File: src/rtl/uart_rx_byte.sv
// 8N1 UART receiver: synchronises rx, detects the start edge, samples each bit at mid-period
// and emits one byte per frame with a single-cycle valid strobe or a framing-error strobe.
module uart_rx_byte #(
  parameter int unsigned CLKS_PER_BIT = 1250,
  parameter int unsigned CNT_W        = 11
) (
  input  logic       clk_in,
  input  logic       rst_n,
  input  logic       rx,
  output logic [7:0] data_out,
  output logic       rx_valid,
  output logic       frame_err,
  output logic       busy
);

  typedef enum logic [2:0] {
    StIdle,
    StStart,
    StData,
    StStop,
    StBreak
  } state_e;

  // Terminal counts: mid start bit, then one full bit period per data/stop bit.
  localparam logic [CNT_W-1:0] HalfLast = CNT_W'(CLKS_PER_BIT / 2 - 1);
  localparam logic [CNT_W-1:0] BitLast  = CNT_W'(CLKS_PER_BIT - 1);

  state_e           state;
  logic [CNT_W-1:0] cnt;
  logic [2:0]       idx;
  logic [7:0]       shreg;
  logic             rx_meta;
  logic             rx_s;

  // Two-stage synchroniser, preset to the idle-high line level.
  always_ff @(posedge clk_in or negedge rst_n) begin
    if (!rst_n) begin
      rx_meta <= 1'b1;
      rx_s    <= 1'b1;
    end else begin
      rx_meta <= rx;
      rx_s    <= rx_meta;
    end
  end

  // Receive FSM with registered strobes, busy and data.
  always_ff @(posedge clk_in or negedge rst_n) begin
    if (!rst_n) begin
      state     <= StIdle;
      cnt       <= '0;
      idx       <= '0;
      shreg     <= '0;
      data_out  <= 8'h00;
      rx_valid  <= 1'b0;
      frame_err <= 1'b0;
      busy      <= 1'b0;
    end else begin
      rx_valid  <= 1'b0;
      frame_err <= 1'b0;
      case (state)
        StIdle: begin
          if (!rx_s) begin
            state <= StStart;
            cnt   <= '0;
            busy  <= 1'b1;
          end
        end
        StStart: begin
          if (cnt == HalfLast) begin
            cnt <= '0;
            if (!rx_s) begin
              state <= StData;
              idx   <= '0;
            end else begin
              // Too short to be a start bit: treat as a glitch.
              state <= StIdle;
              busy  <= 1'b0;
            end
          end else begin
            cnt <= cnt + CNT_W'(1);
          end
        end
        StData: begin
          if (cnt == BitLast) begin
            cnt   <= '0;
            shreg <= {rx_s, shreg[7:1]};
            if (idx == 3'd7) begin
              state <= StStop;
            end else begin
              idx <= idx + 3'd1;
            end
          end else begin
            cnt <= cnt + CNT_W'(1);
          end
        end
        StStop: begin
          if (cnt == BitLast) begin
            cnt <= '0;
            if (rx_s) begin
              data_out <= shreg;
              rx_valid <= 1'b1;
              state    <= StIdle;
              busy     <= 1'b0;
            end else begin
              frame_err <= 1'b1;
              state     <= StBreak;
            end
          end else begin
            cnt <= cnt + CNT_W'(1);
          end
        end
        StBreak: begin
          // Wait out a held-low line so it cannot re-trigger a start.
          if (rx_s) begin
            state <= StIdle;
            busy  <= 1'b0;
          end
        end
        default: begin
          state <= StIdle;
          cnt   <= '0;
          busy  <= 1'b0;
        end
      endcase
    end
  end

endmodule

File: config.mk
export PLATFORM = asap7
export DESIGN_NAME = uart_rx_byte
export DESIGN_NICKNAME = d
export VERILOG_FILES = /design/src/rtl/uart_rx_byte.sv
export SDC_FILE = /design/constraint.sdc
export NUM_CORES = 1
export LEC_CHECK = 0
export ABC_AREA = 1
export BUFFER_PORTS_ARGS = -buffer_cell BUFx2_ASAP7_75t_R
export CAP_MARGIN = 20
export CORE_MARGIN = 1
export CORE_UTILIZATION = 59
export CORNER = BC
export CTS_BUF_LIST = BUFx16f_ASAP7_75t_R
export DETAILED_ROUTE_END_ITERATION = 16
export GPL_TIMING_DRIVEN = 1
export PLACE_DENSITY = 0.76
export SKIP_LAST_GASP = 1
export SLEW_MARGIN = 20
export SYNTH_ARGS = -nofsm -noshare
export SYNTH_HDL_FRONTEND = slang
export SYNTH_SLANG_ARGS = --single-unit
File: constraint.sdc
# times in ps, capacitances in fF
create_clock -name clk_in -period 490 [get_ports clk_in]
set_clock_uncertainty 5 [all_clocks]
set_input_delay 98 -clock clk_in [delete_from_list [all_inputs] [get_ports clk_in]]
set_output_delay 98 -clock clk_in [all_outputs]
set_load 1 [all_outputs]
File: asap7_excerpts/config.mk
# Some lines of asap7/config.mk
# A value set with ?= is a default, which the design's own settings replace.
export DONT_USE_CELLS          = *x1p*_ASAP7* *xp*_ASAP7*
export DONT_USE_CELLS          += SDF* ICG*
export MIN_ROUTING_LAYER       ?= M2
export MIN_CLK_ROUTING_LAYER   ?= M4
export MAX_ROUTING_LAYER       ?= M7
File: asap7_excerpts/tech.lef
# Some lines of asap7/lef/asap7_tech_1x_201209.lef
LAYER M2
  TYPE ROUTING ;
  DIRECTION HORIZONTAL ;
  WIDTH 0.018 ;
  PITCH 0.045 0.036 ;
END M2
LAYER M3
  TYPE ROUTING ;
  DIRECTION VERTICAL ;
  PITCH 0.036 ;
  WIDTH 0.018 ;
END M3
LAYER M4
  TYPE ROUTING ;
  DIRECTION HORIZONTAL ;
  PITCH 0.048 ;
  WIDTH 0.024 ;
END M4
LAYER M5
  TYPE ROUTING ;
  DIRECTION VERTICAL ;
  PITCH 0.048 ;
  WIDTH 0.024 ;
END M5
LAYER M6
  TYPE ROUTING ;
  DIRECTION HORIZONTAL ;
  PITCH 0.064 ;
  WIDTH 0.032 ;
END M6
LAYER M7
  TYPE ROUTING ;
  DIRECTION VERTICAL ;
  PITCH 0.064 ;
  WIDTH 0.032 ;
  TYPE ROUTING ;
  DIRECTION VERTICAL ;
END M7
# Some lines of asap7/lef/asap7sc7p5t_28_R_1x_220121a.lef
SITE asap7sc7p5t
  CLASS CORE ;
  SIZE 0.054 BY 0.270 ;
END asap7sc7p5t
File: asap7_excerpts/setRC.tcl
# Some lines of asap7/setRC.tcl
# Resistance in kohm and capacitance in fF, per um of wire. Final timing uses extracted values instead.
set_layer_rc -layer M2 -resistance 4.62311E-02 -capacitance 1.84542E-01
set_layer_rc -layer M3 -resistance 3.63251E-02 -capacitance 1.53955E-01
set_layer_rc -layer M4 -resistance 2.03083E-02 -capacitance 1.89434E-01
set_layer_rc -layer M5 -resistance 1.93005E-02 -capacitance 1.71593E-01
set_layer_rc -layer M6 -resistance 1.18619E-02 -capacitance 1.76146E-01
set_layer_rc -layer M7 -resistance 1.25311E-02 -capacitance 1.47030E-01
set_wire_rc -signal -resistance 3.23151E-02 -capacitance 1.73323E-01
set_wire_rc -clock -resistance 5.13971E-02 -capacitance 1.44549E-01
File: asap7_excerpts/cells.lib
/* Excerpt of the cell library that the flow read, with its values unchanged. Cells: for some kinds
   of gate, the type with the most instances after synthesis (run 1). Some cells of the worst setup
   path after layout (run 1) are included. Some of that path's arcs have their delay table, with
   only the index points near the path's slews and loads. Where several tables fit an arc's edges,
   the slowest sets its delay; tables that set no delay on this path are left out. Units and nominal
   conditions, the same in each file, are given once. Other cells, attributes and tables are
   omitted. */
/* asap7/lib/NLDM/asap7sc7p5t_INVBUF_RVT_FF_nldm_220122.lib.gz */
library (asap7sc7p5t_INVBUF_RVT_FF_nldm_211120) {
  delay_model : table_lookup;
  capacitive_load_unit (1,ff);
  leakage_power_unit : "1pW";
  time_unit : "1ps";
  voltage_unit : "1V";
  input_threshold_pct_fall : 50;
  input_threshold_pct_rise : 50;
  nom_temperature : 0;
  nom_voltage : 0.77;
  output_threshold_pct_fall : 50;
  output_threshold_pct_rise : 50;
  slew_lower_threshold_pct_fall : 10;
  slew_lower_threshold_pct_rise : 10;
  slew_upper_threshold_pct_fall : 90;
  slew_upper_threshold_pct_rise : 90;
  operating_conditions (PVT_0P77V_0C) {
    process : 1;
    temperature : 0;
    voltage : 0.77;
  }
  cell (INVx1_ASAP7_75t_R) {
    area : 0.04374;
    leakage_power () {
      value : 32.6162;
    }
    pin (Y) {
      direction : output;
      function : "!A";
      max_capacitance : 46.08;
    }
    pin (A) {
      direction : input;
      capacitance : 0.683716;
      rise_capacitance : 0.683678;
      fall_capacitance : 0.683716;
    }
  }
}
/* asap7/lib/NLDM/asap7sc7p5t_OA_RVT_FF_nldm_211120.lib.gz */
library (asap7sc7p5t_OA_RVT_FF_nldm_211120) {
  lu_table_template (delay_template_7x7_x1) {
    variable_1 : input_net_transition;
    variable_2 : total_output_net_capacitance;
  }
  cell (OAI21x1_ASAP7_75t_R) {
    area : 0.11664;
    leakage_power () {
      value : 91.5746;
    }
    pin (Y) {
      direction : output;
      function : "(!A1 * !A2) + (!B)";
      max_capacitance : 46.08;
      timing () {
        related_pin : "B";
        timing_sense : negative_unate;
        timing_type : combinational;
        when : "(!A1 * A2)";
        cell_rise (delay_template_7x7_x1) {
          index_1 ("20, 40");
          index_2 ("0.72, 1.44");
          values ( \
            "7.50921, 9.28714", \
            "9.86958, 12.2873" \
          );
        }
      }
    }
    pin (A1) {
      direction : input;
      capacitance : 1.23921;
      rise_capacitance : 1.23921;
      fall_capacitance : 1.22492;
    }
    pin (A2) {
      direction : input;
      capacitance : 1.07892;
      rise_capacitance : 1.07761;
      fall_capacitance : 1.07892;
    }
    pin (B) {
      direction : input;
      capacitance : 1.37889;
      rise_capacitance : 1.37827;
      fall_capacitance : 1.37889;
    }
  }
}
/* asap7/lib/NLDM/asap7sc7p5t_SIMPLE_RVT_FF_nldm_211120.lib.gz */
library (asap7sc7p5t_SIMPLE_RVT_FF_nldm_250407) {
  lu_table_template (delay_template_7x7) {
    variable_1 : input_net_transition;
    variable_2 : total_output_net_capacitance;
  }
  cell (NAND2x1_ASAP7_75t_R) {
    area : 0.08748;
    cell_leakage_power : 73.0228;
    leakage_power () {
      value : 73.0228;
    }
    pin (Y) {
      direction : output;
      function : "(!A) + (!B)";
      max_capacitance : 46.08;
    }
    pin (A) {
      direction : input;
      capacitance : 1.07898;
      rise_capacitance : 1.07898;
      fall_capacitance : 1.04531;
    }
    pin (B) {
      direction : input;
      capacitance : 1.08055;
      rise_capacitance : 1.07894;
      fall_capacitance : 1.08055;
    }
  }
  cell (NAND3x2_ASAP7_75t_R) {
    area : 0.2916;
    pin (Y) {
      direction : output;
      function : "(!A) + (!B) + (!C)";
      max_capacitance : 92.16;
      timing () {
        related_pin : "A";
        timing_sense : negative_unate;
        timing_type : combinational;
        cell_rise (delay_template_7x7) {
          index_1 ("20, 40");
          index_2 ("11.52, 23.04");
          values ( \
            "26.5269, 42.152", \
            "33.3329, 49.006" \
          );
        }
      }
    }
    pin (A) {
      direction : input;
      capacitance : 2.8911;
      rise_capacitance : 2.88096;
      fall_capacitance : 2.8911;
    }
    pin (B) {
      direction : input;
      capacitance : 2.82094;
      rise_capacitance : 2.82094;
      fall_capacitance : 2.73117;
    }
    pin (C) {
      direction : input;
      capacitance : 2.6173;
      rise_capacitance : 2.6173;
      fall_capacitance : 2.52003;
    }
  }
  cell (NOR2x1_ASAP7_75t_R) {
    area : 0.08748;
    cell_leakage_power : 45.8729;
    leakage_power () {
      value : 45.8729;
    }
    pin (Y) {
      direction : output;
      function : "(!A * !B)";
      max_capacitance : 46.08;
    }
    pin (A) {
      direction : input;
      capacitance : 1.08944;
      rise_capacitance : 1.05275;
      fall_capacitance : 1.08944;
    }
    pin (B) {
      direction : input;
      capacitance : 1.10419;
      rise_capacitance : 1.10419;
      fall_capacitance : 1.10223;
    }
  }
  cell (NOR3x1_ASAP7_75t_R) {
    area : 0.16038;
    pin (Y) {
      direction : output;
      function : "(!A * !B * !C)";
      max_capacitance : 46.08;
      timing () {
        related_pin : "C";
        timing_sense : negative_unate;
        timing_type : combinational;
        cell_fall (delay_template_7x7) {
          index_1 ("40, 80");
          index_2 ("2.88, 5.76, 11.52");
          values ( \
            "25.2913, 32.9213, 46.5685", \
            "33.2726, 43.1563, 59.2209" \
          );
        }
      }
    }
    pin (A) {
      direction : input;
      capacitance : 1.43523;
      rise_capacitance : 1.43523;
      fall_capacitance : 1.43052;
    }
    pin (B) {
      direction : input;
      capacitance : 1.39649;
      rise_capacitance : 1.34722;
      fall_capacitance : 1.39649;
    }
    pin (C) {
      direction : input;
      capacitance : 1.3572;
      rise_capacitance : 1.30257;
      fall_capacitance : 1.3572;
    }
  }
}
/* asap7/lib/NLDM/asap7sc7p5t_SEQ_RVT_FF_nldm_220123.lib */
library (asap7sc7p5t_SEQ_RVT_FF_nldm_220123) {
  lu_table_template (delay_template_7x7) {
    variable_1 : input_net_transition;
    variable_2 : total_output_net_capacitance;
  }
  cell (DFFASRHQNx1_ASAP7_75t_R) {
    area : 0.37908;
    leakage_power () {
      value : 190.671;
    }
    pin (QN) {
      direction : output;
      function : "IQN";
      max_capacitance : 46.08;
      timing () {
        related_pin : "CLK";
        timing_sense : non_unate;
        timing_type : rising_edge;
        cell_rise (delay_template_7x7) {
          index_1 ("5, 10");
          index_2 ("5.76, 11.52");
          values ( \
            "55.9834, 72.4464", \
            "57.5094, 74.0094" \
          );
        }
      }
    }
    pin (CLK) {
      direction : input;
      capacitance : 0.503152;
      rise_capacitance : 0.503152;
      fall_capacitance : 0.502958;
    }
    pin (D) {
      direction : input;
      capacitance : 0.623429;
      rise_capacitance : 0.623429;
      fall_capacitance : 0.620511;
    }
    pin (RESETN) {
      direction : input;
      capacitance : 0.802909;
      rise_capacitance : 0.802909;
      fall_capacitance : 0.800303;
    }
    pin (SETN) {
      direction : input;
      capacitance : 1.16446;
      rise_capacitance : 1.16211;
      fall_capacitance : 1.16446;
    }
    ff (IQN,IQNN) {
      clear : "!SETN";
      clocked_on : "CLK";
      next_state : "!D";
      preset : "!RESETN";
    }
  }
}
=== Use of the excerpt's cells after synthesis (run 1) ===
{| class="wikitable"
|+ Cells by type
! library cell !! count !! total area (um^2)
|-
| DFFASRHQNx1 || 38 || 14.405
|-
| INVx1 || 33 || 1.443
|-
| OAI21x1 || 31 || 3.616
|-
| NAND2x1 || 29 || 2.537
|-
| NOR2x1 || 23 || 2.012
|-
| NOR3x1 || 6 || 0.962
|-
| NAND3x2 || 1 || 0.292
|-
| types not in the excerpt (24) || 90 || 11.387
|-
| total || 251 || 36.654
|}

=== Slew, load and delay along the final worst setup path (run 1) ===
Extracted parasitics: loads include the wires, and delays are computed at the effective capacitance, not at the whole load.

* Path kind: register to register
* Launch clock arrival: 31.6 ps

{| class="wikitable"
|+ Arcs
! library cell !! pins !! edges !! wire delay to the input (ps) !! input transition (ps) !! output load (fF) !! cell delay (ps)
|-
| DFFASRHQNx1 || CLK -> QN || rise -> rise || 0.0 || 8.8 || 11.10 || 72.0
|-
| NOR3x1 || C -> Y || rise -> fall || 0.5 || 76.8 || 5.71 || 41.9
|-
| INVx5 || A -> Y || fall -> rise || 0.6 || 49.8 || 2.77 || 11.0
|-
| NOR2x2 || A -> Y || rise -> fall || 0.2 || 13.1 || 12.94 || 22.5
|-
| NAND3x2 || A -> Y || fall -> rise || 1.6 || 39.3 || 21.46 || 45.1
|-
| NAND2x1 || B -> Y || rise -> fall || 3.5 || 80.4 || 1.45 || 14.7
|-
| OAI21x1 || B -> Y || fall -> rise || 0.1 || 21.8 || 0.68 || 7.6
|}

* Data arrival time: 253.0 ps
* Required time: 501.7 ps
* Setup slack: 248.7 ps

==> results_dict.tcl, run 1 <==
set metrics [dict create \
    finalSetupViolations 0 \
    setup_ws_ps 248.7 \
    remaining_drc_errors 0 \
    drt_wl_total_um 544 \
    outcome "completed" \
    path_clk_slew_ps 9 \
    cts_buffers 5 \
    period_needed_ps 241.3 \
    yosys_warnings 1 \
    timing.final.max_slew_violations 0 \
    row_count 28 \
    hold_violations 0 \
    holdBufCountCts 0 \
    ys_ff_latch 38 \
    place_ws_ps 251.1 \
    clock_sinks 38 \
    post-cts-setup-buffers 0 \
    n_antenna_cell 0 \
    final_cell_mix "38 x DFFASRHQNx1, 38 x TIEHIx1, 33 x INVx1" \
    synth_seq_area_share 0.3930 \
    synthCells 251 \
    power_density_nw_per_um2 5439 \
    fillers 304 \
    syn_to_final_growth_pct 12.65 \
    hold_class "flip-flop to flip-flop" \
    crit_path_start_kind "flip-flop" \
    fin_nets 301 \
    cts.repair.resized 0 \
    wire_per_inst_um 1.532 \
    drive_gt1_frac 0.2074 \
    maxCapViolations 0 \
    drtIter0Drc 37 \
    tightest_slew_ps 131.2 \
    min_from "rx_meta" \
    firstDrtPassIters 3 \
    cts_htree_levels 2 \
    initial_core_util 0.6192 \
    setup.worst_path.class "flip-flop to flip-flop" \
    rsz0062_at_grt "false" \
    syn_avg_cell_area_um2 0.1460 \
    cts-root-buf "BUFx16f" \
    hold_path_depth 1 \
    grt_max_degree 39 \
    antenna_left 0 \
    grt_util_all_layers 0.07362 \
    cp-end-kind "flip-flop" \
    dieHeight_um 9.881 \
    stdcell_count 355 \
    max_slew_margin 0.5899 \
    viasPerCell 6.132 \
    synth_cell_types 31 \
    ys.flop_type "DFFASRHQNx1" \
    r2r_start "cnt[5]" \
    path_max_fanout 17 \
    clock_latency_ps 32 \
    gp_congestion 0.5318 \
    die_area_um2 97.63 \
    tns_ps 0 \
    synth_area_um2 36.65 \
    die_x_um 9.881 \
    grt_pass1_vias 2030 \
    cts_buffer_depth 2 \
    core_area_um2 59.19 \
    portBuffers 13 \
    cts_tree "done" \
    overflow 0 \
    hold_path_end "rx_s" \
    async_reset_ff_frac 1.000 \
    grt_pass1_wl_um 926 \
    r2r_end "data_out[3]" \
    dp_hpwl_um 398.8 \
    vias 2177 \
    pin_count 14 \
    dpl.cell_count 347 \
    peakVddDrop_v 0.002150 \
    critPathArrivalTime_ps 253 \
    fin_crit_sh 0.4925 \
    clock.fmax_mhz 4144 \
    ff2ff_path_depth 6 \
    required_ps 502 \
    power.leakage_nw 21.24 \
    r2r_slack_ps 249 \
]
-- layout make-up --
cell class | count | area (um2) | share of cell area
Clock buffer | 5 | 1.604 | 0.03884
Clock inverter | 3 | 0.2041 | 0.004943
Inverter | 41 | 2.143 | 0.05191
Multi-Input combinational cell | 161 | 18.69 | 0.4527
Sequential cell | 38 | 14.41 | 0.3489
Tap cell | 56 | 1.633 | 0.03955
Tie cell | 38 | 1.662 | 0.04025
Timing Repair Buffer | 13 | 0.9477 | 0.02295
-- per-stage QoR --
step / power [mW] / util / cell area [um2] / hold WS (ps)
after floorplan: 0.07620 / - / 38.27 / 25.83
after global placement: 0.07856 / 0.6670 / 39.48 / 26.01
after detailed placement: 0.07865 / 0.6670 / 39.48 / 27.83
after CTS: 0.2256 / 0.6975 / 41.29 / 27.24
after global routing: 0.2299 / 0.6975 / 41.29 / 27.34
final: 0.2246 / 0.6975 / 41.29 / 26.58
-- metal layers --
| metal | global-route usage | wire length, um | vias up |
|---|---|---|---|
| M1 | - | - | 842 |
| M2 | 0.1757 | 217 | 1231 |
| M3 | 0.1415 | 274 | 88 |
| M4 | 0.02108 | 37 | 16 |
| M5 | 0.02196 | 15 | 0 |
| M6 | 0 | 0 | 0 |
| M7 | 0 | 0 | - |
-- how the worst max path moves through the flow --
stage	startpoint	to	slack (ps)	cells past startpoint
after global placement	cnt[5]	data_out[3]	256	6
final	cnt[5]	data_out[3]	249	6
after CTS	cnt[5]	data_out[0]	250	6
after detailed placement	cnt[5]	data_out[5]	251	6
after global routing	cnt[5]	data_out[7]	240	6
after floorplan	cnt[1]	data_out[2]	291	8
-- synth_stat cells (2+ instances only) --
cell type    instances  area share
NAND3x1              8       0.035
INVx5                2      0.0056
INVx2                4      0.0064
NOR2x1              23       0.055
DFFASRHQNx1         38        0.39
INVx1               33       0.039
NOR3x1               6       0.026
AND3x1               4      0.0095
OA21x2               2      0.0056
AND3x4               2       0.011
AO21x1              11       0.026
XOR2x2               6       0.026
NAND2x1             29       0.069
NAND2x2              7       0.028
AND2x2               6       0.014
BUFx6f               8       0.032
AOI21x1              9       0.029
AOI211x1             5       0.024
OAI21x1             31       0.099
NOR2x2               6       0.024
-- kinds of logic after synthesis --
group / share of synthesized area
buf+inv: 0.09586
other cells: 0.001193
xor+xnor: 0.03063
flops: 0.3930
compound gates: 0.1830
simple gates: 0.2963
-- registers in the layout, summed over array words and instances (netlist names) --
name and count:
cnt 11, data_out 8, shreg 8, idx 3, state 3, busy 1, frame_err 1, rx_meta 1
rx_s 1, rx_valid 1
-- worst max-delay path: stages (launching register included) --
cell and delay (ps):
DFFASRHQNx1 72, NOR3x1 42, INVx5 11, NOR2x2 22, NAND3x2 45, NAND2x1 15, OAI21x1 8
-- power breakdown --
part | total, mW | internal [mW] | switching, mW | leakage, nW
combinational | 0.00760 | 0.00102 | 0.00657 | 15.5
sequential | 0.0699 | 0.0693 | 0.000678 | 3.94
clock | 0.147 | 0.0953 | 0.0518 | 1.76
Note: power is estimated with default switching activity, not from simulation.
==> run 2: changes to the inputs <==
Settings changed: CORE_UTILIZATION 59 to 55, PLACE_DENSITY 0.76 to 0.75.
Clock period 490 ps to 200 ps, I/O delays scaled along.
==> run 2 against run 1 <==
Final area rose by 8.2%. Sequential power rose by 140%. Via count rose by 6.9%. Critical endpoint is now state[1]. Maximum frequency rose by 25%. Highest routed layer unchanged. Largest power group unchanged. Clock-buffer cell count did not move. Die area rose by 5.8%. Sequential share of layout area fell by 2.6 points. Non-clock buffer count rose by 33. Flip-flop and latch count did not move. Critical path type unchanged. Hold slack got worse by 25 ps. Critical path depth rose by 1.
==> results_dict.tcl, run 2 (same netlist as run 1, synthesis figures left out) <==
set metrics [dict create \
    outcome "completed" \
    drtIter0Drc 31 \
    remaining_drc_errors 0 \
    rsz0062_at_grt "false" \
    stdcell_count 390 \
    cts_tree "done" \
    power_density_nw_per_um2 12540 \
    fin_crit_sh 0.9672 \
    holdBufCountCts 0 \
    crit_path_start_kind "flip-flop" \
    route.m3.wl_um 299 \
    peakVddDrop_v 0.005753 \
    tightest_slew_ps 84.95 \
    gp_congestion 0.5235 \
    grt_max_degree 26 \
    dpl.cell_count 368 \
    hold_ws_ps 1.584 \
    portBuffers 13 \
    cts-root-buf "BUFx16f" \
    firstDrtPassIters 3 \
    wl_m4_um 37 \
    clock_sinks 38 \
    tns_ps 0 \
    max_slew_margin 0.7345 \
    core_area_um2 63.42 \
    final_core_util 0.7041 \
    final_cell_area_um2 44.66 \
    viasPerCell 5.967 \
    power.leakage_nw 26.62 \
    die_area_um2 103.3 \
    hold_violations 0 \
    cts_htree_levels 2 \
    wl_m2_um 236 \
    cts_buffers 5 \
    pin_count 14 \
    path_clk_slew_ps 10 \
    reg_top3 "cnt (11), data_out (8), shreg (8)" \
    clock_latency_ps 32 \
    placed_cell_area_um2 41.26 \
    die_x_um 10.16 \
    dieHeight_um 10.16 \
    crit_slowest_cell "DFFASRHQNx1" \
    row_count 29 \
    drive_gt1_frac 0.2861 \
    cts_buffer_depth 2 \
    hold_class "input pin to flip-flop" \
    largest_reg_flops 11 \
    wire_per_inst_um 1.495 \
    regMostFlops "cnt" \
    timing.final.max_slew_violations 0 \
    required_ps 222 \
    overflow 0 \
    vias 2327 \
    clock.fmax_mhz 5170 \
    syn_to_final_growth_pct 21.84 \
    period_needed_ps 193.4 \
    path_max_fanout 6 \
    maxCapViolations 0 \
    final_cell_mix "38 x DFFASRHQNx1, 38 x TIEHIx1, 33 x INVx1" \
    critPathArrivalTime_ps 215 \
    grt_pass1_vias 2118 \
    cp-end-kind "flip-flop" \
    dp_hpwl_um 430.6 \
    setup.worst_path.class "flip-flop to flip-flop" \
    fin_nets 334 \
    grt_util_all_layers 0.07382 \
    antenna_left 0 \
    finalSetupViolations 0 \
    initial_core_util 0.5779 \
    drt_wl_total_um 583 \
    setup_ws_ps 6.562 \
    grt_pass1_wl_um 961 \
    place_ws_ps 5.916 \
    n_antenna_cell 0 \
    power.total_mw 0.5598 \
    slowest_delay_ps 64 \
    path_cells "NAND3x1 > NOR2x1 > AOI21x1 > NOR2x1 > BUFx3 > NAND3x1 > NAND2x2" \
]
[run 2: timing repair]
| action | in CTS | in global routing |
|---|---|---|
| gates resized for setup | 0 | 4 |
| endpoints found under the setup margin | 0 | 24 |
| setup buffers | 0 | 13 |
[run 2: power by group]
part	switching, mW	total, mW	internal (mW)
combinational	0.0170	0.0204	0.00342
clock	0.133	0.369	0.236
sequential	0.000848	0.170	0.169
total	0.151	0.560	0.409
[run 2: worst paths after layout]
kind,start,to,slack (ps),depth (start not counted)
setup / recovery,cnt[10],state[1],7,7
hold reg to reg,rx_meta,rx_s,28,1
min in group asynchronous,rst_n,data_out[2],14,1
setup reg to reg,cnt[10],state[1],7,7
max in group asynchronous,rst_n,busy,117,2
hold / removal,rx,rx_meta,2,1
[run 2: area by class of cell]
cell class	count	area (um2)
tap	58	1.691
clock buffer	5	1.604
tie	38	1.662
fill	319	18.76
inverter	41	2.143
multi-input combinational	161	18.69
sequential	38	14.41
timing repair buffer	46	4.214
clock inverter	3	0.2479
[run 2: metal layers]
| metal | global-route usage | vias to the layer above | share of wire |
|---|---|---|---|
| M1 | - | 909 | - |
| M2 | 0.1800 | 1305 | 0.40 |
| M3 | 0.1464 | 100 | 0.51 |
| M4 | 0.01692 | 13 | 0.063 |
| M5 | 0.01679 | 0 | 0.019 |
| M6 | 0 | 0 | 0 |
| M7 | 0 | - | 0 |
[run 2: critical path: cells and delay by family, from the launching register on]
kind                   cells  cell delay [ps]
AND/OR/NAND/NOR            5               80
flip-flops                 1               64
buffers and inverters      1               20
AO/OA/AOI/OAI              1               16
==> run 3: changes to the inputs <==
Settings changed: PLACE_DENSITY 0.75 to unset, PLACE_DENSITY_LB_ADDON set to 0.12.
==> run 3 against run 2 <==
Final area decreased by 2.4%. Critical path depth rose by 1. Die area stayed put. Clock-buffer cell count is the same. Non-clock buffer count fell by 8. Core utilization is 1.7 points lower. Sequential share of layout area is 0.79 points higher. Total power decreased by 1.6%. Critical endpoint is now cnt[4]. Largest cell class unchanged.
==> results_dict.tcl, run 3 (same netlist as run 1, synthesis figures left out) <==
set metrics [dict create \
    path_clk_slew_ps 10 \
    dieHeight_um 10.16 \
    clock.fmax_mhz 5199 \
    n_antenna_cell 0 \
    drive_gt1_frac 0.2685 \
    core_area_um2 63.42 \
    firstDrtPassIters 3 \
    pin_count 14 \
    placed_cell_area_um2 41.26 \
    initial_core_util 0.5779 \
    portBuffers 13 \
    gp_congestion 0.5552 \
    dp_hpwl_um 423 \
    final_core_util 0.6874 \
    power.leakage_nw 24.40 \
    crit_path_start_kind "flip-flop" \
    reg_top3 "cnt (11), data_out (8), shreg (8)" \
    antenna_left 0 \
    hold_violations 0 \
    die_x_um 10.16 \
    cts_buffers 5 \
    path_cells "NAND2x1 > INVx1 > NAND2x1 > NOR2x1 > AOI21x1 > NOR2x1 > BUFx6f > AOI211x1" \
    critPathArrivalTime_ps 203 \
    drtIter0Drc 24 \
    cts_buffer_depth 2 \
    regMostFlops "cnt" \
    peakVddDrop_v 0.007944 \
    cts.repair.resized 0 \
    clock_latency_ps 32 \
    cp_num_buf_inv 2 \
    outcome "completed" \
    final_cell_area_um2 43.59 \
    grt_max_degree 21 \
    fin_nets 326 \
    power_density_nw_per_um2 12640 \
    max_slew_margin 0.7857 \
    slowest_delay_ps 53 \
    path_max_fanout 9 \
    tns_ps 0 \
    overflow 0 \
    vias 2267 \
    grt_util_all_layers 0.07293 \
    cts_tree "done" \
    cts-root-buf "BUFx16f" \
    tightest_slew_ps 68.59 \
    syn_to_final_growth_pct 18.93 \
    viasPerCell 5.935 \
    largest_reg_flops 11 \
    rsz0062_at_grt "false" \
    grt_pass1_vias 2119 \
    row_count 29 \
    final_cell_mix "38 x DFFASRHQNx1, 38 x TIEHIx1, 33 x INVx1" \
    finalSetupViolations 0 \
    die_area_um2 103.3 \
    wire_per_inst_um 1.469 \
    hold_ws_ps 1.153 \
    remaining_drc_errors 0 \
    drt_wl_total_um 561 \
    fin_crit_sh 0.9618 \
    hold_path_depth 1 \
    clock_sinks 38 \
    cts_htree_levels 2 \
    period_needed_ps 192.4 \
    cp.depth 8 \
    grt_pass1_wl_um 959 \
    hold_class "input pin to flip-flop" \
    cp_top_family "simple AND/OR/NAND/NOR gates" \
    maxCapViolations 0 \
    timing.final.max_slew_violations 0 \
    cp-end-kind "flip-flop" \
    crit_slowest_cell "DFFASRHQNx1" \
    ff2ff_path_depth 8 \
    required_ps 211 \
    setup.worst_path.class "flip-flop to flip-flop" \
]
run 3: metrics by stage:
step                cells  setup WS [ps]  power (mW)
finish                382          7.644      0.5511
global route          382         0.3338      0.5628
CTS                   376          4.001      0.5527
detailed placement    368          7.510      0.1938
global placement      368          7.358      0.1937
floorplan             288         0.5680      0.1867
run 3: area by class of cell:
class	count	area, um2
Tap cell	58	1.691
Clock buffer	5	1.604
Sequential cell	38	14.41
Multi-Input combinational cell	161	18.69
Inverter	41	2.143
Tie cell	38	1.662
Clock inverter	3	0.2041
Fill cell	320	19.83
Timing Repair Buffer	38	3.193
run 3: timing repair:
action / 4_1_cts / 5_1_grt
hold buffers: 0 / 0
setup buffers: 0 / 6
endpoints found under the setup margin: 0 / 15
endpoints found under the hold margin: 0 / 0
run 3: worst paths after layout:
path                            startpoint     endpoint  slack [ps]
worst max-delay path                cnt[2]       cnt[4]           8
worst min-delay path                    rx      rx_meta           1
worst max register to register      cnt[2]       cnt[4]           8
worst min register to register     rx_meta         rx_s          27
max in group asynchronous            rst_n     state[1]         125
min in group asynchronous            rst_n  data_out[2]          10
run 3: per-layer routing:
layer | vias to the layer above | global-route usage | wire length, um
M7 | - | 0 | 0
M6 | 0 | 0 | 0
M5 | 0 | 0.02225 | 12
M4 | 13 | 0.01773 | 36
M3 | 79 | 0.1415 | 278
M2 | 1283 | 0.1760 | 234
M1 | 892 | - | -
run 3: where the power goes:
group | leakage (nW) | internal, mW | total (mW) | switching [mW]
clock network | 1.76 | 0.234 | 0.360 | 0.127
registers | 3.94 | 0.170 | 0.171 | 0.000977
logic | 18.7 | 0.00343 | 0.0203 | 0.0168
total | 24.4 | 0.407 | 0.551 | 0.144
